The PDK used here is ASAP7 with modified .lib files: the timing, capacitance and power values were changed, while the .lef, .gds and wire RC files are unchanged. All results below are for the modified .lib, and differ from what the original PDK gives.

### src/rtl/ahbpassthru_slave.sv
// Registered AHB slave that forwards single transfers to an off-chip responder over req/ack,
// holding the bus with wait states and mapping off-chip errors or timeouts to a two-cycle ERROR.
module ahbpassthru_slave #(
    parameter int DATAWIDTH = 32,
    parameter int TIMEOUT   = 255,
    parameter int TOWIDTH   = 8
) (
    input  logic                 clk,
    input  logic                 rst,
    input  logic                 hsel,
    input  logic                 hready,
    input  logic [1:0]           htrans,
    input  logic [31:0]          haddr,
    input  logic                 hwrite,
    input  logic [2:0]           hsize,
    input  logic [DATAWIDTH-1:0] hwdata,
    output logic                 hreadyout,
    output logic [1:0]           hresp,
    output logic [DATAWIDTH-1:0] hrdata,
    output logic                 pt_req,
    output logic [31:0]          pt_addr,
    output logic                 pt_write,
    output logic [2:0]           pt_size,
    output logic [DATAWIDTH-1:0] pt_wdata,
    input  logic                 pt_ack,
    input  logic                 pt_err,
    input  logic [DATAWIDTH-1:0] pt_rdata
);

    typedef enum logic [2:0] {
        ST_IDLE  = 3'd0,
        ST_SETUP = 3'd1,
        ST_REQ   = 3'd2,
        ST_DONE  = 3'd3,
        ST_ERR1  = 3'd4,
        ST_ERR2  = 3'd5
    } state_t;

    localparam logic [TOWIDTH-1:0] TO_LIMIT  = TOWIDTH'(TIMEOUT);
    localparam logic               TO_ENABLE = (TIMEOUT != 0);
    localparam logic [TOWIDTH-1:0] TO_ONE    = {{(TOWIDTH-1){1'b0}}, 1'b1};
    localparam logic [1:0]         RESP_OKAY = 2'b00;
    localparam logic [1:0]         RESP_ERR  = 2'b01;

    state_t                 state_r;
    state_t                 state_next_s;
    logic [TOWIDTH-1:0]     to_cnt_r;
    logic                   accept_s;
    logic                   timeout_s;
    logic                   hreadyout_next_s;
    logic [1:0]             hresp_next_s;
    logic                   pt_req_next_s;
    logic                   hreadyout_r;
    logic [1:0]             hresp_r;
    logic [DATAWIDTH-1:0]   hrdata_r;
    logic                   pt_req_r;
    logic [31:0]            pt_addr_r;
    logic                   pt_write_r;
    logic [2:0]             pt_size_r;
    logic [DATAWIDTH-1:0]   pt_wdata_r;
    logic                   unused_s;

    // Burst/SEQ distinction is irrelevant: every beat is an independent transfer.
    assign unused_s  = htrans[0];
    assign accept_s  = hsel & hready & htrans[1];
    assign timeout_s = TO_ENABLE & (to_cnt_r == TO_LIMIT);

    // State register.
    always_ff @(posedge clk or posedge rst) begin
        if (rst) begin
            state_r <= ST_IDLE;
        end else begin
            state_r <= state_next_s;
        end
    end

    // Next-state logic; pt_err has priority over pt_ack, and both over the timeout.
    always_comb begin
        state_next_s = state_r;
        case (state_r)
            ST_IDLE:  state_next_s = accept_s ? ST_SETUP : ST_IDLE;
            ST_SETUP: state_next_s = ST_REQ;
            ST_REQ: begin
                if (pt_err) begin
                    state_next_s = ST_ERR1;
                end else if (pt_ack) begin
                    state_next_s = ST_DONE;
                end else if (timeout_s) begin
                    state_next_s = ST_ERR1;
                end else begin
                    state_next_s = ST_REQ;
                end
            end
            ST_DONE:  state_next_s = accept_s ? ST_SETUP : ST_IDLE;
            ST_ERR1:  state_next_s = ST_ERR2;
            ST_ERR2:  state_next_s = accept_s ? ST_SETUP : ST_IDLE;
            default:  state_next_s = ST_IDLE;
        endcase
    end

    // Output decode from the next state so the AHB/pt outputs can be registered.
    always_comb begin
        hreadyout_next_s = 1'b1;
        hresp_next_s     = RESP_OKAY;
        pt_req_next_s    = 1'b0;
        case (state_next_s)
            ST_IDLE:  hreadyout_next_s = 1'b1;
            ST_SETUP: hreadyout_next_s = 1'b0;
            ST_REQ: begin
                hreadyout_next_s = 1'b0;
                pt_req_next_s    = 1'b1;
            end
            ST_DONE:  hreadyout_next_s = 1'b1;
            ST_ERR1: begin
                hreadyout_next_s = 1'b0;
                hresp_next_s     = RESP_ERR;
            end
            ST_ERR2: begin
                hreadyout_next_s = 1'b1;
                hresp_next_s     = RESP_ERR;
            end
            default:  hreadyout_next_s = 1'b1;
        endcase
    end

    // Registered handshake outputs.
    always_ff @(posedge clk or posedge rst) begin
        if (rst) begin
            hreadyout_r <= 1'b1;
            hresp_r     <= RESP_OKAY;
            pt_req_r    <= 1'b0;
        end else begin
            hreadyout_r <= hreadyout_next_s;
            hresp_r     <= hresp_next_s;
            pt_req_r    <= pt_req_next_s;
        end
    end

    // Transfer datapath: SETUP is only reachable through an accept, so it doubles as the latch enable.
    always_ff @(posedge clk or posedge rst) begin
        if (rst) begin
            pt_addr_r  <= 32'h0000_0000;
            pt_write_r <= 1'b0;
            pt_size_r  <= 3'b000;
            pt_wdata_r <= {DATAWIDTH{1'b0}};
            hrdata_r   <= {DATAWIDTH{1'b0}};
        end else begin
            if (state_next_s == ST_SETUP) begin
                pt_addr_r  <= haddr;
                pt_write_r <= hwrite;
                pt_size_r  <= hsize;
            end
            if ((state_r == ST_SETUP) && pt_write_r) begin
                pt_wdata_r <= hwdata;
            end
            if ((state_r == ST_REQ) && pt_ack && !pt_err && !pt_write_r) begin
                hrdata_r <= pt_rdata;
            end
        end
    end

    // Timeout counter: held at zero outside REQ, so it starts from zero on every entry.
    always_ff @(posedge clk or posedge rst) begin
        if (rst) begin
            to_cnt_r <= {TOWIDTH{1'b0}};
        end else if (state_r == ST_REQ) begin
            to_cnt_r <= to_cnt_r + TO_ONE;
        end else begin
            to_cnt_r <= {TOWIDTH{1'b0}};
        end
    end

    assign hreadyout = hreadyout_r;
    assign hresp     = hresp_r;
    assign hrdata    = hrdata_r;
    assign pt_req    = pt_req_r;
    assign pt_addr   = pt_addr_r;
    assign pt_write  = pt_write_r;
    assign pt_size   = pt_size_r;
    assign pt_wdata  = pt_wdata_r;

endmodule

### config.mk
export PLATFORM = asap7
export DESIGN_NAME = ahbpassthru_slave
export DESIGN_NICKNAME = d
export VERILOG_FILES = /design/src/rtl/ahbpassthru_slave.sv
export SDC_FILE = /design/constraint.sdc
export NUM_CORES = 1
export LEC_CHECK = 0
export ABC_AREA = 1
export BUFFER_PORTS_ARGS = -buffer_cell BUFx2_ASAP7_75t_R
export CORE_ASPECT_RATIO = 1.2
export CORE_UTILIZATION = 29
export CORNER = TC
export CTS_BUF_LIST = BUFx4_ASAP7_75t_R BUFx8_ASAP7_75t_R
export DETAILED_ROUTE_END_ITERATION = 10
export GPL_TIMING_DRIVEN = 0
export PLACE_DENSITY = 0.57
export SLEW_MARGIN = 20
export SYNTH_ARGS = -nofsm -noshare
export SYNTH_HDL_FRONTEND = slang
export SYNTH_SLANG_ARGS = --single-unit
export TC_NLDM_LIB_FILES = /design/modified/asap7sc7p5t_AO_RVT_TT_nldm_211120.lib /design/modified/asap7sc7p5t_INVBUF_RVT_TT_nldm_220122.lib /design/modified/asap7sc7p5t_OA_RVT_TT_nldm_211120.lib /design/modified/asap7sc7p5t_SIMPLE_RVT_TT_nldm_211120.lib /design/modified/asap7sc7p5t_SEQ_RVT_TT_nldm_220123.lib
### constraint.sdc
# times in ps, capacitances in fF
create_clock -name clk -period 3070 [get_ports clk]
set_clock_uncertainty 5 [all_clocks]
set_input_delay 460.5 -clock clk [delete_from_list [all_inputs] [get_ports clk]]
set_output_delay 460.5 -clock clk [all_outputs]
set_load 5 [all_outputs]
### asap7_excerpts/config.mk
# Excerpt of asap7/config.mk
# A value set with ?= is a default, which the design's own settings replace.
export DONT_USE_CELLS          = *x1p*_ASAP7* *xp*_ASAP7*
export DONT_USE_CELLS          += SDF* ICG*
export PLACE_DENSITY ?= 0.60
export MIN_ROUTING_LAYER       ?= M2
export MIN_CLK_ROUTING_LAYER   ?= M4
export MAX_ROUTING_LAYER       ?= M7
### asap7_excerpts/tech.lef
# Excerpt of asap7/lef/asap7_tech_1x_201209.lef
LAYER M2
  TYPE ROUTING ;
  DIRECTION HORIZONTAL ;
  WIDTH 0.018 ;
  PITCH 0.045 0.036 ;
END M2
LAYER M3
  TYPE ROUTING ;
  DIRECTION VERTICAL ;
  PITCH 0.036 ;
  WIDTH 0.018 ;
END M3
LAYER M4
  TYPE ROUTING ;
  DIRECTION HORIZONTAL ;
  PITCH 0.048 ;
  WIDTH 0.024 ;
END M4
LAYER M5
  TYPE ROUTING ;
  DIRECTION VERTICAL ;
  PITCH 0.048 ;
  WIDTH 0.024 ;
END M5
LAYER M6
  TYPE ROUTING ;
  DIRECTION HORIZONTAL ;
  PITCH 0.064 ;
  WIDTH 0.032 ;
END M6
LAYER M7
  TYPE ROUTING ;
  DIRECTION VERTICAL ;
  PITCH 0.064 ;
  WIDTH 0.032 ;
  TYPE ROUTING ;
  DIRECTION VERTICAL ;
END M7
# Excerpt of asap7/lef/asap7sc7p5t_28_R_1x_220121a.lef
SITE asap7sc7p5t
  CLASS CORE ;
  SIZE 0.054 BY 0.270 ;
END asap7sc7p5t
### asap7_excerpts/setRC.tcl
# Excerpt of asap7/setRC.tcl
# Resistance in kohm and capacitance in fF, per um of wire. Final timing uses extracted values instead.
set_layer_rc -layer M2 -resistance 4.62311E-02 -capacitance 1.84542E-01
set_layer_rc -layer M3 -resistance 3.63251E-02 -capacitance 1.53955E-01
set_layer_rc -layer M4 -resistance 2.03083E-02 -capacitance 1.89434E-01
set_layer_rc -layer M5 -resistance 1.93005E-02 -capacitance 1.71593E-01
set_layer_rc -layer M6 -resistance 1.18619E-02 -capacitance 1.76146E-01
set_layer_rc -layer M7 -resistance 1.25311E-02 -capacitance 1.47030E-01
set_wire_rc -signal -resistance 3.23151E-02 -capacitance 1.73323E-01
set_wire_rc -clock -resistance 5.13971E-02 -capacitance 1.44549E-01
### asap7_excerpts/modified/cells.lib
/* Modified .lib (not the original ASAP7 values) */
/* An excerpt, not the whole library; the values are the modified ones that the flow read. Cells:
   for some kinds of gate, the type with the most total area after synthesis of run 1. It also
   covers part of the worst setup path after layout of run 1. Delay tables are given for some arcs
   of that path, cut to the rows and columns near its slews and loads. The other tables are samples,
   cut to their first index points. All files have the units and conditions of the first. Other
   cells, attributes and tables are omitted. */
/* /design/modified/asap7sc7p5t_AO_RVT_TT_nldm_211120.lib (modified) */
library (asap7sc7p5t_AO_RVT_TT_nldm_211120) {
  delay_model : table_lookup;
  capacitive_load_unit (1,ff);
  leakage_power_unit : "1pW";
  time_unit : "1ps";
  voltage_unit : "1V";
  nom_voltage : 0.7;
  lu_table_template (delay_template_7x7_x1) {
    variable_1 : input_net_transition;
    variable_2 : total_output_net_capacitance;
  }
  cell (AO21x1_ASAP7_75t_R) {
    area : 0.08748;
    leakage_power () {
      value : 109.2;
    }
    pin (Y) {
      direction : output;
      function : "(A1 * A2) + (B)";
      timing () {
        related_pin : "A1";
        timing_sense : positive_unate;
        timing_type : combinational;
        cell_rise (delay_template_7x7_x1) {
          index_1 ("5, 10");
          index_2 ("0.72, 1.44, 2.88");
          values ( \
            "30.7962, 36.8406, 47.8241", \
            "32.8425, 38.884, 49.8574" \
          );
        }
      }
    }
    pin (A1) {
      direction : input;
      capacitance : 0.639429;
      rise_capacitance : 0.639429;
      fall_capacitance : 0.629601;
    }
    pin (A2) {
      direction : input;
      capacitance : 0.655523;
      rise_capacitance : 0.655523;
      fall_capacitance : 0.655051;
    }
    pin (B) {
      direction : input;
      capacitance : 0.656348;
      rise_capacitance : 0.649186;
      fall_capacitance : 0.656348;
    }
  }
}
/* /design/modified/asap7sc7p5t_INVBUF_RVT_TT_nldm_220122.lib (modified) */
library (asap7sc7p5t_INVBUF_RVT_TT_nldm_211120) {
  lu_table_template (delay_template_7x7_x1) {
    variable_1 : input_net_transition;
    variable_2 : total_output_net_capacitance;
  }
  cell (BUFx12f_ASAP7_75t_R) {
    area : 0.26244;
    leakage_power () {
      value : 965.883;
    }
    pin (Y) {
      direction : output;
      function : "A";
    }
    pin (A) {
      direction : input;
      capacitance : 2.81146;
      rise_capacitance : 2.81146;
      fall_capacitance : 2.80969;
    }
  }
  cell (BUFx2_ASAP7_75t_R) {
    area : 0.0729;
    pin (Y) {
      direction : output;
      function : "A";
      timing () {
        related_pin : "A";
        timing_sense : positive_unate;
        timing_type : combinational;
        cell_rise (delay_template_7x7_x1) {
          index_1 ("10, 20, 40, 80");
          index_2 ("1.44, 2.88, 5.76, 11.52");
          values ( \
            "23.4834, 27.5569, 35.1923, 49.4616", \
            "27.5375, 31.6386, 39.1035, 53.3695", \
            "34.2601, 38.4896, 46.0324, 60.3594", \
            "43.3696, 47.7251, 55.3226, 69.7266" \
          );
        }
      }
    }
    pin (A) {
      direction : input;
      capacitance : 0.641135;
      rise_capacitance : 0.641135;
      fall_capacitance : 0.641076;
    }
  }
  cell (INVx1_ASAP7_75t_R) {
    area : 0.04374;
    leakage_power () {
      value : 54.7399;
    }
    pin (Y) {
      direction : output;
      function : "!A";
    }
    pin (A) {
      direction : input;
      capacitance : 0.60133;
      rise_capacitance : 0.60133;
      fall_capacitance : 0.601058;
    }
  }
  cell (INVx4_ASAP7_75t_R) {
    area : 0.08748;
    pin (Y) {
      direction : output;
      function : "!A";
      timing () {
        related_pin : "A";
        timing_sense : negative_unate;
        timing_type : combinational;
        cell_rise (delay_template_7x7_x1) {
          index_1 ("80, 160");
          index_2 ("2.88, 5.76, 11.52");
          values ( \
            "32.2126, 43.7085, 61.177", \
            "43.4342, 59.5117, 83.8254" \
          );
        }
      }
    }
    pin (A) {
      direction : input;
      capacitance : 2.26636;
      rise_capacitance : 2.26602;
      fall_capacitance : 2.26636;
    }
  }
}
/* /design/modified/asap7sc7p5t_OA_RVT_TT_nldm_211120.lib (modified) */
library (asap7sc7p5t_OA_RVT_TT_nldm_211120) {
  lu_table_template (delay_template_7x7_x1) {
    variable_1 : input_net_transition;
    variable_2 : total_output_net_capacitance;
  }
  power_lut_template (power_template_7x7_x1) {
    variable_1 : input_transition_time;
    variable_2 : total_output_net_capacitance;
  }
  cell (OA21x2_ASAP7_75t_R) {
    area : 0.10206;
    leakage_power () {
      value : 220.499;
    }
    pin (Y) {
      direction : output;
      function : "(A1 * B) + (A2 * B)";
      timing () {
        related_pin : "A1";
        timing_sense : positive_unate;
        timing_type : combinational;
        cell_rise (delay_template_7x7_x1) {
          index_1 ("5, 10");
          index_2 ("1.44, 2.88");
          values ( \
            "32.3937, 38.0576", \
            "34.7295, 40.3894" \
          );
        }
      }
      internal_power () {
        related_pin : "B";
        when : "(!A1 * A2)";
        rise_power (power_template_7x7_x1) {
          index_1 ("5, 10, 20");
          index_2 ("1.44, 2.88, 5.76");
          values ( \
            "0.236852, 0.248298, 0.259911", \
            "0.231803, 0.242903, 0.254813", \
            "0.226096, 0.231236, 0.24417" \
          );
        }
      }
    }
    pin (A1) {
      direction : input;
      capacitance : 0.510309;
      rise_capacitance : 0.503373;
      fall_capacitance : 0.510309;
    }
    pin (A2) {
      direction : input;
      capacitance : 0.5381;
      rise_capacitance : 0.53721;
      fall_capacitance : 0.5381;
    }
    pin (B) {
      direction : input;
      capacitance : 0.526842;
      rise_capacitance : 0.526842;
      fall_capacitance : 0.519902;
    }
  }
}
/* /design/modified/asap7sc7p5t_SIMPLE_RVT_TT_nldm_211120.lib (modified) */
library (asap7sc7p5t_SIMPLE_RVT_TT_nldm_211120) {
  lu_table_template (delay_template_7x7_x1) {
    variable_1 : input_net_transition;
    variable_2 : total_output_net_capacitance;
  }
  power_lut_template (power_template_7x7_x1) {
    variable_1 : input_transition_time;
    variable_2 : total_output_net_capacitance;
  }
  cell (AND3x1_ASAP7_75t_R) {
    area : 0.08748;
    leakage_power () {
      value : 119.904;
    }
    pin (Y) {
      direction : output;
      function : "(A * B * C)";
      timing () {
        related_pin : "A";
        timing_sense : positive_unate;
        timing_type : combinational;
        cell_rise (delay_template_7x7_x1) {
          index_1 ("5, 10");
          index_2 ("0.72, 1.44");
          values ( \
            "26.7219, 31.3364", \
            "28.3028, 32.975" \
          );
        }
      }
    }
    pin (A) {
      direction : input;
      capacitance : 0.666423;
      rise_capacitance : 0.665685;
      fall_capacitance : 0.666423;
    }
    pin (B) {
      direction : input;
      capacitance : 0.624907;
      rise_capacitance : 0.624907;
      fall_capacitance : 0.611444;
    }
    pin (C) {
      direction : input;
      capacitance : 0.624088;
      rise_capacitance : 0.624088;
      fall_capacitance : 0.609383;
    }
  }
  cell (NAND2x1_ASAP7_75t_R) {
    area : 0.08748;
    leakage_power () {
      value : 92.1479;
    }
    pin (Y) {
      direction : output;
      function : "(!A) + (!B)";
      timing () {
        related_pin : "A";
        timing_sense : negative_unate;
        timing_type : combinational;
        cell_rise (delay_template_7x7_x1) {
          index_1 ("5, 10, 20");
          index_2 ("0.72, 1.44");
          values ( \
            "10.4809, 13.4747", \
            "12.2134, 15.3055", \
            "15.9082, 18.942" \
          );
        }
      }
      internal_power () {
        related_pin : "B";
        rise_power (power_template_7x7_x1) {
          index_1 ("5, 10");
          index_2 ("0.72, 1.44");
          values ( \
            "0.207468, 0.215721", \
            "0.199306, 0.205772" \
          );
        }
      }
    }
    pin (A) {
      direction : input;
      capacitance : 0.802048;
      rise_capacitance : 0.802048;
      fall_capacitance : 0.772717;
    }
    pin (B) {
      direction : input;
      capacitance : 0.802168;
      rise_capacitance : 0.800963;
      fall_capacitance : 0.802168;
    }
  }
  cell (NOR2x1_ASAP7_75t_R) {
    area : 0.08748;
    leakage_power () {
      value : 112.426;
    }
    pin (Y) {
      direction : output;
      function : "(!A * !B)";
      timing () {
        related_pin : "A";
        timing_sense : negative_unate;
        timing_type : combinational;
        cell_rise (delay_template_7x7_x1) {
          index_1 ("5, 10, 20");
          index_2 ("0.72, 1.44");
          values ( \
            "17.0929, 22.2601", \
            "19.8621, 25.07", \
            "24.2588, 30.0539" \
          );
        }
      }
    }
    pin (A) {
      direction : input;
      capacitance : 1.12152;
      rise_capacitance : 1.07939;
      fall_capacitance : 1.12152;
    }
    pin (B) {
      direction : input;
      capacitance : 1.13924;
      rise_capacitance : 1.13924;
      fall_capacitance : 1.13648;
    }
  }
  cell (OR3x1_ASAP7_75t_R) {
    area : 0.08748;
    leakage_power () {
      value : 89.8957;
    }
    pin (Y) {
      direction : output;
      function : "(A) + (B) + (C)";
      timing () {
        related_pin : "A";
        timing_sense : positive_unate;
        timing_type : combinational;
        cell_rise (delay_template_7x7_x1) {
          index_1 ("5, 10, 20");
          index_2 ("0.72, 1.44");
          values ( \
            "17.5622, 21.6018", \
            "19.7741, 23.8061", \
            "23.5691, 27.6108" \
          );
        }
      }
    }
    pin (A) {
      direction : input;
      capacitance : 0.709811;
      rise_capacitance : 0.709811;
      fall_capacitance : 0.707294;
    }
    pin (B) {
      direction : input;
      capacitance : 0.663674;
      rise_capacitance : 0.650092;
      fall_capacitance : 0.663674;
    }
    pin (C) {
      direction : input;
      capacitance : 0.664018;
      rise_capacitance : 0.649168;
      fall_capacitance : 0.664018;
    }
  }
  cell (TIEHIx1_ASAP7_75t_R) {
    area : 0.04374;
    leakage_power () {
      value : 0.771613;
    }
    pin (H) {
      direction : output;
      function : "1";
    }
  }
  cell (XOR2x2_ASAP7_75t_R) {
    area : 0.16038;
    leakage_power () {
      value : 239.295;
    }
    pin (Y) {
      direction : output;
      function : "(A * !B) + (!A * B)";
      timing () {
        related_pin : "A";
        timing_sense : positive_unate;
        timing_type : combinational;
        when : "!B";
        cell_rise (delay_template_7x7_x1) {
          index_1 ("5, 10, 20");
          index_2 ("1.44, 2.88");
          values ( \
            "26.205, 30.6492", \
            "27.5773, 32.0185", \
            "30.1218, 34.5423" \
          );
        }
      }
    }
    pin (A) {
      direction : input;
      capacitance : 0.985296;
      rise_capacitance : 0.897887;
      fall_capacitance : 0.985296;
    }
    pin (B) {
      direction : input;
      capacitance : 1.04007;
      rise_capacitance : 1.04007;
      fall_capacitance : 1.03184;
    }
  }
}
/* /design/modified/asap7sc7p5t_SEQ_RVT_TT_nldm_220123.lib (modified) */
library (asap7sc7p5t_SEQ_RVT_TT_nldm_220123) {
  lu_table_template (delay_template_7x7) {
    variable_1 : input_net_transition;
    variable_2 : total_output_net_capacitance;
  }
  power_lut_template (passive_power_template_7x1) {
    variable_1 : input_transition_time;
  }
  cell (DFFASRHQNx1_ASAP7_75t_R) {
    area : 0.37908;
    leakage_power () {
      value : 323.182;
    }
    pin (QN) {
      direction : output;
      function : "IQN";
      timing () {
        related_pin : "CLK";
        timing_sense : non_unate;
        timing_type : rising_edge;
        cell_fall (delay_template_7x7) {
          index_1 ("20, 40");
          index_2 ("2.88, 5.76, 11.52");
          values ( \
            "136.659, 162.044, 202.909", \
            "147.371, 172.764, 213.657" \
          );
        }
      }
    }
    pin (CLK) {
      direction : input;
      capacitance : 0.513818;
      rise_capacitance : 0.513818;
      fall_capacitance : 0.511817;
      internal_power () {
        when : "(!D * !RESETN * !SETN * !QN)";
        rise_power (passive_power_template_7x1) {
          index_1 ("5, 10");
          values ( \
            "0.37382, 0.369751" \
          );
        }
      }
    }
    pin (D) {
      direction : input;
      capacitance : 0.623464;
      rise_capacitance : 0.623464;
      fall_capacitance : 0.620218;
    }
    pin (RESETN) {
      direction : input;
      capacitance : 0.821167;
      rise_capacitance : 0.821167;
      fall_capacitance : 0.81843;
    }
    pin (SETN) {
      direction : input;
      capacitance : 1.19819;
      rise_capacitance : 1.19574;
      fall_capacitance : 1.19819;
    }
    ff (IQN,IQNN) {
      clear : "!SETN";
      clocked_on : "CLK";
      next_state : "!D";
      preset : "!RESETN";
    }
  }
}
(results with the modified .lib)
# Yosys cells after proc, flatten, opt, wreduce, memory -nomap -nowiden
# Index checks and enable logic that the tools add are counted.
[totals]
regBits = 115
input_bits = 108
out_inout_bits = 104
word_cells = 42
[classes]
addsub = 1
n_eq_ne = 10
mux = 9
bitwise = 2
n_reduce_logical = 10
[op_table]
columns = ["operator", "count"]
rows = [
  ["equality test 3 bit, second input constant", 4],
  ["one-hot mux 3 bit (4 select lines)", 1],
  ["equality test 3 x 2 -> 1 bit, second input constant", 3],
  ["2-to-1 mux 3 bit", 3],
  ["adder 8 x 1 -> 8 bit, second input constant", 1],
  ["equality test 8 bit, second input constant", 1],
  ["2-to-1 mux 8 bit", 1],
  ["equality test 3 x 1 -> 1 bit, second input constant", 2],
  ["OR reduction 3 bit", 2],
  ["logical AND 1 bit", 4],
  ["2-to-1 mux 1 bit", 4],
  ["logical NOT 3 bit", 1],
  ["bitwise AND 1 bit", 2],
  ["logical NOT 1 bit", 2],
  ["OR reduction 2 bit", 1],
]

# Longest topological paths before layout
# Gate-level depths: netlist of run 1.
[logic_depth]
word_depth = 8
ltp_mapped = 11
ltp_nobuf = 11

# Worst setup path before layout of run 1
# No wires, ideal clock.
[synth_path]
kind = "input -> register"
startpoint = "input port pt_err"
endpoint = "register hrdata_r[0] (netlist: hrdata[0])"
setup_time_ps = 42.7
arrival_time_ps = 666.8
required_ps = 3022.3
setup_slack_ps = 2355.5
stages = 7
n_path_buf = 2
path_cell_list = "INVx1 -> NAND2x1 -> OR3x2 -> BUFx12f -> BUFx12f -> NAND2x1 -> OA21x2"
[synth_between]
elab_chain_len = 3
[synth_lines]
columns = ["element", "line_no", "source"]
rows = [
  ["from (decl)", "26", "input logic pt_err,"],
  ["logical NOT 1 bit", "156", "if ((state_r == ST_REQ) && pt_ack && !pt_err && !pt_write_r) begin"],
  ["logical AND 1 bit (2 in a row)", "156", ""],
  ["to (signal assigned)", "146", "hrdata_r <= {DATAWIDTH{1'b0}};"],
  ["to (signal assigned)", "157", "hrdata_r <= pt_rdata;"],
  ["to (decl)", "55", "logic [DATAWIDTH-1:0] hrdata_r;"],
]
# Every way passes these cells.
# A chain may end at the register's enable or synchronous reset.

# Worst setup path after layout of run 1
[layout_path]
startpoint = "register hresp_r[0] (netlist: hresp[0])"
endpoint = "output port hresp[0]"
[layout_rtl]
columns = ["element", "line_no", "source"]
rows = [
  ["from (decl)", "54", "logic [1:0] hresp_r;"],
  ["from (signal assigned)", "134", "hresp_r <= hresp_next_s;"],
  ["to (decl)", "18", "output logic [1:0] hresp,"],
]
# No word-level cell between the ends.

# The excerpt's cells in the synthesized netlist of run 1
[synth_cells_by_type]
columns = ["lib_cell", "count", "area_um2"]
rows = [
  ["DFFASRHQNx1", 113, 42.836],
  ["NAND2x1", 119, 10.410],
  ["OA21x2", 100, 10.206],
  ["INVx1", 125, 5.468],
  ["BUFx12f", 12, 3.149],
  ["NOR2x1", 4, 0.350],
  ["XOR2x2", 2, 0.321],
  ["AO21x1", 3, 0.262],
  ["INVx4", 3, 0.262],
  ["OR3x1", 3, 0.262],
  ["AND3x1", 2, 0.175],
  ["BUFx2", 2, 0.146],
  ["TIEHIx1", 1, 0.044],
  ["types not in the excerpt (11)", 28, 3.470],
  ["all cells", 517, 77.361],
]

# Slew, load and delay along the final worst setup path of run 1
# With extracted wires. A load is pins plus wire; the timer also models wire resistance, so a delay can differ from the table's value at that load.
[layout_path_start]
kind = "register -> output"
launch_clock_arrival_ps = 104.1
[layout_path_arcs]
columns = ["lib_cell", "pins", "edge_in_out", "wire_delay_in_ps", "input_transition_ps", "output_load_fF", "arc_delay_ps"]
rows = [
  ["DFFASRHQNx1", "CLK->QN", "rise->fall", 0.0, 20.2, 4.48, 150.8],
  ["INVx4", "A->Y", "fall->rise", 0.1, 95.5, 4.36, 40.6],
  ["BUFx2", "A->Y", "rise->rise", 0.1, 49.6, 0.71, 34.3],
  ["BUFx2", "A->Y", "rise->rise", 0.1, 11.2, 5.88, 35.3],
]
[layout_path_end]
arrival_time_ps = 366.7
required_ps = 2604.5
setup_slack_ps = 2237.8

(results with the modified .lib)
==> results.py, run 1 <==
metrics = {
    "critical_path": {
        "critical_path_arrival_ps": 367,
        "r2r-start": "state_r[1]",
        "crit_fanout": 5,
        "crit_path_end": "hresp[0]",
        "crit_required_ps": 2605,
        "r2r-end": "hrdata[31]",
        "reg2reg_depth": 9,
        "crit_top_cell": "BUFx2",
        "critPathSlowestCell": "DFFASRHQNx1",
        "worstPathCellList": "INVx4 > BUFx2 > BUFx2",
        "critical_path_class": "register to output port",
        "max_stage_delay_ps": 151,
        "crit_path_end_kind": "output port",
        "r2r_slack_ps": 2631,
        "worstSetupStartpoint": "hresp[0]",
        "crit_path_start_kind": "register",
    },
    "detailed_routing": {
        "via_per_inst": 5.315,
        "drc": 0,
        "wl_per_cell_um": 1.738,
        "drt-total-wl_mm": 1.745,
        "drt_iter0_markers": 47,
        "dr.pass1.iters": 4,
        "ant_nets": 0,
        "routed-wl-m4_um": 142,
        "dr_wl_m3_um": 803,
        "vias": 5336,
        "wl_m2_um": 610,
    },
    "pwr": {
        "ir_drop_mv": 0.5752,
        "clock_power_share_pct": 17.9,
        "netSwitchingFraction_pct": 32.78,
        "pwr_density_cell_mw_per_mm2": 2857,
        "leakagePower_nw": 93.94,
        "pwr-share-comb_pct": 45.1,
        "power.total_mw": 0.3062,
        "p_switching_mw": 0.1004,
        "p_seq_share_pct": 37.1,
        "p_int_mw": 0.2057,
    },
    "clock_tree": {
        "cts_setup_buffers": 0,
        "cts_max_level": 4,
        "clk_pin_slew_worst_paths_ps": 21,
        "numClockSinks": 113,
        "cts_tree": "done",
        "cts_buffers": 17,
        "hold_buffers": 0,
        "ctsLongestPathBuffers": 2,
        "worstSkewPairLatency_ps": 105,
        "root_buffer": "BUFx4",
        "cts_resized": 0,
    },
    "layout": {
        "post-route-util_pct": 41.12,
        "fillers": 1364,
        "multi_input_comb_area_sq_um": 24.10,
        "drive_above_1_share_pct": 43.71,
        "areaGrowthSynthToFinish_pct": 38.52,
        "diodes": 0,
        "instances_no_fill": 1004,
        "nNetsFinal": 969,
        "regArea_sq_um": 42.84,
    },
    "timing": {
        "setup_tns_ps": 0,
        "worst_pin_slew_ps": 104.2,
        "fin_crit_ps": 832.2,
        "rsz0062_at_grt": "false",
        "finalSetupViolCount": 0,
        "slew_headroom_pct": 67.42,
        "finalHoldViolations": 0,
        "final-max-slew-violation-count": 0,
        "fin_crit_sh_pct": 27.11,
        "max_freq_mhz": 1202,
    },
    "die": {
        "io_pins": 212,
        "rows": 65,
        "dieHeight_um": 19.89,
        "core-area_sq_um": 260.6,
        "initial_core_util_pct": 29.68,
        "dieArea_sq_um": 336.3,
        "fp.dieW_um": 16.91,
    },
    "grt": {
        "gr-total-overflow": 0,
        "grt_pass1_vias": 5382,
        "grt_max_degree": 28,
        "grt_use_total_pct": 6.531,
        "grt_pass1_wl_mm": 2.728,
    },
    "synthesis": {
        "syn_inst": 517,
        "synth_seq_cells": 113,
        "synthTopCellsByCount": "125 x INVx1, 119 x NAND2x1, 113 x DFFASRHQNx1, 100 x OA21x2, 12 x BUFx12f",
        "synth.distinct_cells": 24,
        "avgSynthCellArea_sq_um": 0.1496,
        "syn_area_sq_um": 77.36,
        "ys_seq_area_share_pct": 55.37,
        "ys.flop_type": "DFFASRHQNx1",
        "yosysMostFrequentCell": "INVx1",
        "synth_area_leaders": "DFFASRHQNx1 55%, NAND2x1 13%, OA21x2 13%, INVx1 7.1%, BUFx12f 4.1%",
        "synth_top_area_cell": "DFFASRHQNx1",
        "synth_top_area_share_pct": 55.37,
        "async_reset_ff_share_pct": 100.0,
        "ys.warnings.count": 1,
    },
    "flow_run": {
        "maxCapViolations": 0,
    },
    "placed_design": {
        "place.gp.congestion": 0.5427,
        "place_inst": 972,
        "io_buffers": 209,
        "hpwlAfterDp_mm": 1.365,
    },
    "status": {
        "status": "completed",
    },
    "worst_hold_path": {
        "hp-class": "register to register",
    },
}
-- worst min-delay path by stage --
stage	depth (start not counted)	end	slack [ps]	startpoint
5_1_grt	2	to_cnt_r[1]	113	to_cnt_r[1]
6_report	2	to_cnt_r[1]	109	to_cnt_r[1]
2_1_floorplan	2	to_cnt_r[1]	106	to_cnt_r[1]
3_5_place_dp	2	to_cnt_r[1]	110	to_cnt_r[1]
4_1_cts	2	to_cnt_r[1]	109	to_cnt_r[1]
3_3_place_gp	2	to_cnt_r[1]	109	to_cnt_r[1]
-- logic make-up (layout without fill, tap and decap cells) --
family	count (synthesis)	after routing	share of synthesized area (%)
buffers and inverters	154	399	13.36
and+or+nand+nor	139	139	16.55
DFF	113	113	55.37
AOI/OAI and AO/OA	106	106	13.98
xor gates and xnor gates	3	3	0.6219
other	2	114	0.1131
-- registers in the layout (all words and copies together) (netlist names), 2 cells and up --
signal    flops
hrdata       32
pt_addr      32
pt_size       3
pt_wdata     32
state_r       2
to_cnt_r      8
-- cell type report --
class,count,area share [%]
flip-flops and latches,113,39.97
multi-input cells,248,22.49
repair buffers,213,15.36
inverters,130,5.497
tie cells,114,4.653
plain buffers,24,4.190
well taps,130,3.537
clock buffers,22,3.524
clock inverters,10,0.7755
-- power by group through the flow --
stage	sequential [mW]	clock [mW]	combinational (mW)
global route	0.115	0.0572	0.144
floorplan	0.115	0	0.102
finish	0.114	0.0547	0.138
global placement	0.116	0	0.138
CTS	0.114	0.0557	0.139
detailed placement	0.115	0	0.139
-- layer usage --
metal	track usage [%]	share of wire, %	vias to the layer above
M1	-	-	2099
M2	12.95	35	2804
M3	12.37	46	287
M4	2.608	8.1	146
M5	4.407	11	0
M6	0	0	0
M7	0	0	-
-- through the flow --
step | setup WS (ps) | hold slack [ps] | cell area [sq um]
floorplan | 1684 | 105.7 | 82.26
finish | 2238 | 108.6 | 107.2
CTS | 2231 | 109.1 | 107.2
global route | 2221 | 113.1 | 107.2
global placement | 1387 | 108.5 | 101.3
detailed placement | 2314 | 110.1 | 102.6
-- worst max-delay path: cells and delay by family, from the launching register on --
kind     cells  cell delay (ps)
flops        1              151
buf+inv      3              110
-- placed cells by master, fill, tap and decap left out --
cell	Yosys	routed
BUFx2	2	211
INVx1	125	124
NAND2x1	119	119
DFFASRHQNx1	113	113
TIEHIx1	1	113
OA21x2	100	100
BUFx8	0	21
BUFx12f	12	13
INVx4	3	9
NAND3x1	7	7
BUFx6f	4	4
NOR2x1	4	4
INVx3	0	4
OR3x1	3	3
BUFx3	3	3
BUFx4f	3	3
AO21x1	3	3
OAI21x1	3	3
BUFx16f	0	3
NAND2x2	2	2
INVx2	2	2
XOR2x2	2	2
AND3x1	2	2
OR3x2	1	1
OR2x2	1	1
XNOR2x2	1	1
TIELOx1	1	1
BUFx4	0	1
INVx5	0	1
(Power assumes the default switching activity.)
==> run 2, diff against run 1 <==
- ABC_AREA: 1 -> 0
- clock period: 3070 -> 800 ps (I/O delays scaled with it)
(results with the modified .lib)
==> run 2 against run 1 <==
Non-clock buffer count increased by 11; utilization is 0.16 points lower; register-to-register slack worse by 2400 ps; sequential share of layout area increased by 0.30 points; critical path type is now register to register; highest routed layer unchanged; via count grew 11%; die area is 0.51% lower; critical path depth grew 3; hold slack got worse by 83 ps; area after synthesis shrank 0.58%; critical endpoint is now pt_addr[15]; global-route usage grew 0.48 points; clock-buffer cell count shrank 1.
==> results.py, run 2 <==
metrics = {
    "layout": {
        "final_common_cell": "BUFx2",
        "diodes": 0,
        "nNetsFinal": 990,
        "post-route-util_pct": 40.96,
        "areaGrowthSynthToFinish_pct": 38.29,
        "final_cell_mix": "245 x BUFx2, 142 x INVx1, 113 x DFFASRHQNx1, 113 x TIEHIx1, 65 x OA21x2",
        "drive_above_1_share_pct": 44.02,
    },
    "synthesis": {
        "synth_seq_cells": 113,
        "synth_top_area_share_pct": 55.70,
        "ys.flop_type": "DFFASRHQNx1",
        "avgSynthCellArea_sq_um": 0.1427,
        "syn_inst": 539,
        "ys_seq_area_share_pct": 55.70,
        "synth_area_leaders": "DFFASRHQNx1 56%, OA21x2 8.6%, INVx1 8.1%, AOI21x1 5.5%, OA211x2 5.5%",
        "syn_area_sq_um": 76.91,
        "yosysMostFrequentCell": "INVx1",
        "synth_top_area_cell": "DFFASRHQNx1",
        "ys.warnings.count": 1,
        "synthTopCellsByCount": "142 x INVx1, 113 x DFFASRHQNx1, 65 x OA21x2, 38 x NAND2x1",
        "async_reset_ff_share_pct": 100.0,
        "synth.distinct_cells": 25,
    },
    "timing": {
        "worst_pin_slew_ps": 124.6,
        "setup_tns_ps": 0,
        "timing.final.ws_setup_ps": 276.0,
        "fin_crit_sh_pct": 65.50,
        "slew_headroom_pct": 61.05,
        "whs_ps": 25.91,
        "final-max-slew-violation-count": 0,
        "max_freq_mhz": 1908,
        "fin_crit_ps": 524.0,
        "rsz0062_at_grt": "false",
        "finalSetupViolCount": 0,
        "finalHoldViolations": 0,
    },
    "detailed_routing": {
        "drt-total-wl_mm": 1.922,
        "vias": 5930,
        "drc": 0,
        "ant_nets": 0,
        "dr.pass1.iters": 3,
        "via_per_inst": 5.785,
        "drt_iter0_markers": 108,
        "wl_per_cell_um": 1.875,
    },
    "critical_path": {
        "critical_path_arrival_ps": 580,
        "crit_top_cell": "BUFx2",
        "cp_num_buf_inv": 3,
        "critical_path_class": "register to register",
        "crit_required_ps": 856,
        "worstPathCellList": "INVx1 > AND3x1 > OAI21x1 > BUFx2 > BUFx2 > AOI21x1",
        "max_stage_delay_ps": 159,
        "crit_fanout": 10,
        "crit_path_start_kind": "register",
        "crit_path_end_kind": "register",
        "crit_family": "buffers and inverters",
        "critPathSlowestCell": "DFFASRHQNx1",
    },
    "die": {
        "dieHeight_um": 19.84,
        "fp.dieW_um": 16.87,
        "rows": 65,
        "core-area_sq_um": 259.7,
        "io_pins": 212,
        "initial_core_util_pct": 29.62,
        "dieArea_sq_um": 334.6,
    },
    "clock_tree": {
        "numClockSinks": 113,
        "clk_pin_slew_worst_paths_ps": 21,
        "cts_max_level": 4,
        "cts_resized": 0,
        "cts_setup_buffers": 0,
        "hold_buffers": 0,
        "cts_tree": "done",
        "worstSkewPairLatency_ps": 107,
        "root_buffer": "BUFx4",
        "ctsLongestPathBuffers": 2,
        "cts_buffers": 17,
    },
    "pwr": {
        "p_switching_mw": 0.3999,
        "ir_drop_mv": 2.449,
        "leakagePower_nw": 84.04,
        "clock_power_share_pct": 17.5,
        "power.total_mw": 1.169,
        "p_seq_share_pct": 36.6,
        "netSwitchingFraction_pct": 34.20,
        "pwr-share-comb_pct": 45.9,
        "pwr_density_cell_mw_per_mm2": 10990,
        "p_int_mw": 0.7693,
    },
    "placed_design": {
        "io_buffers": 209,
        "hpwlAfterDp_mm": 1.474,
        "place_ws_ps": 290.1,
        "place.gp.congestion": 0.5526,
    },
    "grt": {
        "grt_use_total_pct": 7.014,
        "grt_pass1_vias": 5705,
        "use_m4_pct": 2.675,
        "gr-total-overflow": 0,
        "m3_usage_pct": 13.35,
        "grt_max_degree": 46,
        "grt_use_m2_pct": 14.08,
        "grt_pass1_wl_mm": 2.913,
        "busiest_layer": "M2",
    },
    "worst_hold_path": {
        "hp-class": "primary input to asynchronous set/reset pin",
    },
    "status": {
        "status": "completed",
    },
    "flow_run": {
        "maxCapViolations": 0,
    },
}
[run 2: cell count changes after synthesis, moves of 17 or more]
cell and change:
OA21x2 -35, INVx1 +17, BUFx2 +33, OA211x2 +36
NAND2x1 -81, AOI21x1 +36, AO21x1 +29
[run 2: power by group through the flow]
stage | combinational, mW | clock, mW | sequential (mW)
after floorplan | 0.390 | 0 | 0.431
after global placement | 0.537 | 0 | 0.437
after detailed placement | 0.541 | 0 | 0.435
after CTS | 0.542 | 0.208 | 0.428
after global routing | 0.558 | 0.214 | 0.432
final | 0.537 | 0.205 | 0.428
[run 2: per-layer routing]
metal  wire (um)  vias up
M7             0        -
M6             0        0
M5           203        0
M4           149      162
M3           877      326
M2           690     3181
M1             -     2261
[run 2: cell type report]
cell class / instances / area [sq um]
fillers: 1410 / 153.3
flip-flops and latches: 113 / 42.84
multi-input cells: 245 / 25.08
repair buffers: 212 / 16.18
inverters: 143 / 6.371
tie cells: 114 / 4.986
well taps: 130 / 3.791
clock buffers: 21 / 3.601
plain buffers: 36 / 2.639
clock inverters: 11 / 0.8748
[run 2: per-stage QoR]
stage / area, sq um / instances
after global routing: 106.4 / 1025
after global placement: 100.9 / 990
after CTS: 106.3 / 1024
after detailed placement: 101.8 / 992
after floorplan: 81.82 / 651
final: 106.4 / 1025
[run 2: logic make-up (layout without fill, tap and decap cells)]
| group | Yosys count | count (layout) | share of synthesized area, % |
|---|---|---|---|
| compound gates | 175 | 175 | 24.17 |
| xor+xnor | 3 | 3 | 0.6256 |
| buf+inv | 179 | 423 | 11.58 |
| flops | 113 | 113 | 55.70 |
| other cells | 2 | 114 | 0.1137 |
| simple gates | 67 | 67 | 7.810 |
[run 2: path summary, 6_finish.rpt]
| check | from | endpoint | slack [ps] | cells after the start |
|---|---|---|---|---|
| max in group asynchronous | rst | hreadyout | 594 | 4 |
| hold / removal | rst | pt_wdata[8] | 26 | 3 |
| setup reg to reg | state_r[0] | pt_addr[15] | 276 | 6 |
| min in group clk | pt_rdata[9] | hrdata[9] | 32 | 2 |
| setup / recovery | state_r[0] | pt_addr[15] | 276 | 6 |
| hold reg to reg | to_cnt_r[4] | to_cnt_r[4] | 113 | 2 |
[run 2: worst reg2reg max path, delay by kind of cell (launching register included)]
| family | cells | stage delay (ps) |
|---|---|---|
| flops | 1 | 159 |
| buf+inv | 3 | 196 |
| compound gates | 2 | 68 |
| simple gates | 1 | 52 |
==> run 3, diff against run 2 <==
- clock period: 800 -> 500 ps (I/O delays scaled with it)
(results with the modified .lib)
==> run 3 against run 2 <==
Cell count grew 6.9%; design area grew 4.6%; largest power group unchanged; register-to-register slack lost 250 ps; combinational power grew 64%; fmax grew 9.4%; global-route usage grew 0.17 points; non-clock buffer count grew 71; sequential share of layout area shrank 1.8 points.
==> results.py, run 3 (same netlist as run 2, synthesis figures left out) <==
metrics = {
    "placed_design": {
        "place.gp.congestion": 0.5445,
        "place_inst": 992,
        "hpwlAfterDp_mm": 1.463,
        "placed_area_sq_um": 101.8,
        "io_buffers": 209,
    },
    "layout": {
        "post-route-util_pct": 42.85,
        "areaGrowthSynthToFinish_pct": 44.68,
        "final_common_cell": "BUFx2",
        "diodes": 0,
        "final_cell_mix": "311 x BUFx2, 147 x INVx1, 113 x DFFASRHQNx1, 113 x TIEHIx1, 65 x OA21x2",
        "drive_above_1_share_pct": 47.62,
        "nNetsFinal": 1061,
        "instances_no_fill": 1096,
        "fin_area_sq_um": 111.3,
    },
    "detailed_routing": {
        "drt_iter0_markers": 101,
        "dr.pass1.iters": 4,
        "ant_nets": 0,
        "wl_per_cell_um": 1.762,
        "wl_m2_um": 686,
        "routed-wl-m4_um": 156,
        "vias": 6142,
        "drt-total-wl_mm": 1.931,
        "via_per_inst": 5.604,
        "drc": 0,
        "dr_wl_m3_um": 921,
    },
    "pwr": {
        "p_int_mw": 1.234,
        "p_switching_mw": 0.6351,
        "p_seq_share_pct": 36.4,
        "power.total_mw": 1.870,
        "pwr_density_cell_mw_per_mm2": 16800,
        "pwr-share-comb_pct": 47.2,
        "leakagePower_nw": 89.60,
        "netSwitchingFraction_pct": 33.97,
        "clock_power_share_pct": 16.4,
        "ir_drop_mv": 4.400,
    },
    "timing": {
        "fin_crit_sh_pct": 95.76,
        "final-max-slew-violation-count": 0,
        "finalHoldViolations": 0,
        "setup_tns_ps": 0,
        "worst_pin_slew_ps": 97.66,
        "finalSetupViolCount": 0,
        "max_freq_mhz": 2089,
        "slew_headroom_pct": 69.48,
        "rsz0062_at_grt": "false",
        "fin_crit_ps": 478.8,
    },
    "die": {
        "io_pins": 212,
        "dieHeight_um": 19.84,
        "initial_core_util_pct": 29.62,
        "rows": 65,
        "dieArea_sq_um": 334.6,
        "core-area_sq_um": 259.7,
        "fp.dieW_um": 16.87,
    },
    "clock_tree": {
        "cts_resized": 0,
        "cts_buffers": 17,
        "worstSkewPairLatency_ps": 105,
        "numClockSinks": 113,
        "cts_tree": "done",
        "clk_pin_slew_worst_paths_ps": 20,
        "cts_max_level": 4,
        "ctsLongestPathBuffers": 2,
        "root_buffer": "BUFx4",
    },
    "critical_path": {
        "critical_path_arrival_ps": 535,
        "crit_path_end_kind": "register",
        "critical_path_class": "register to register",
        "crit_fanout": 5,
        "crit_path_start_kind": "register",
        "crit_required_ps": 557,
    },
    "worst_hold_path": {
        "hp-class": "primary input to register",
    },
    "grt": {
        "grt_max_degree": 45,
        "grt_use_total_pct": 7.183,
        "gr-total-overflow": 0,
        "grt_pass1_wl_mm": 3.009,
        "grt_pass1_vias": 6071,
    },
    "flow_run": {
        "maxCapViolations": 0,
    },
    "status": {
        "status": "completed",
    },
}
## run 3: cell count changes in the layout (fill, tap and decap cells not counted), sizes merged
| cell | change |
|---|---|
| BUF | +70 |
| INV | +1 |
## run 3: cell type report
| cell class | instances | area [sq um] |
|---|---|---|
| fillers | 1397 | 148.4 |
| flip-flops and latches | 113 | 42.84 |
| multi-input cells | 245 | 25.08 |
| repair buffers | 283 | 21.43 |
| inverters | 143 | 6.371 |
| tie cells | 114 | 4.986 |
| well taps | 130 | 3.791 |
| clock buffers | 20 | 3.426 |
| plain buffers | 36 | 2.639 |
| clock inverters | 12 | 0.7144 |
## run 3: worst paths after layout
path                       slack, ps          from          end  cells past startpoint
max in group asynchronous        255           rst    hreadyout                      7
min in group asynchronous         29           rst  pt_wdata[8]                      5
hold reg to reg                  112   to_cnt_r[4]  to_cnt_r[4]                      2
setup reg to reg                  21   to_cnt_r[1]    hreadyout                      5
setup / recovery                  21   to_cnt_r[1]    hreadyout                      5
hold / removal                    11  pt_rdata[24]   hrdata[24]                      3
## run 3: worst max-delay path, stage by stage, from the launching register on
cell         delay, ps
DFFASRHQNx1        141
OR5x1               94
OR5x1               70
AO32x1              65
BUFx3               31
AOI211x1            30
## run 3: timing repair
action,CTS,global route
endpoints found under the setup margin,20,29
setup buffers,2,3
hold buffers,66,1
endpoints found under the hold margin,95,2
cloned,0,0
## run 3: metrics by stage
stage / hold slack [ps] / worst slack [ps]
2_1_floorplan: 84.13 / 34.90
3_3_place_gp: 105.6 / -20.67
3_5_place_dp: 81.01 / -5.697
4_1_cts: 2.527 / 10.92
5_1_grt: 2.114 / 7.496
6_report: 10.54 / 21.21
## run 3: per-layer routing
metal  global-route usage, %  part of all wire, %  up-vias
M1                         -                    -     2403
M2                     14.81                   36     3257
M3                     13.96                   48      326
M4                     2.687                  8.1      154
M5                     3.949                  8.6        2
M6                         0                    0        0
M7                         0                    0        -
## run 3: power by group through the flow
stage	clock [mW]	sequential (mW)	combinational [mW]
2_1_floorplan	0	0.689	0.623
3_3_place_gp	0	0.698	0.859
3_5_place_dp	0	0.697	0.864
4_1_cts	0.312	0.685	0.883
5_1_grt	0.322	0.689	0.919
6_report	0.306	0.681	0.883
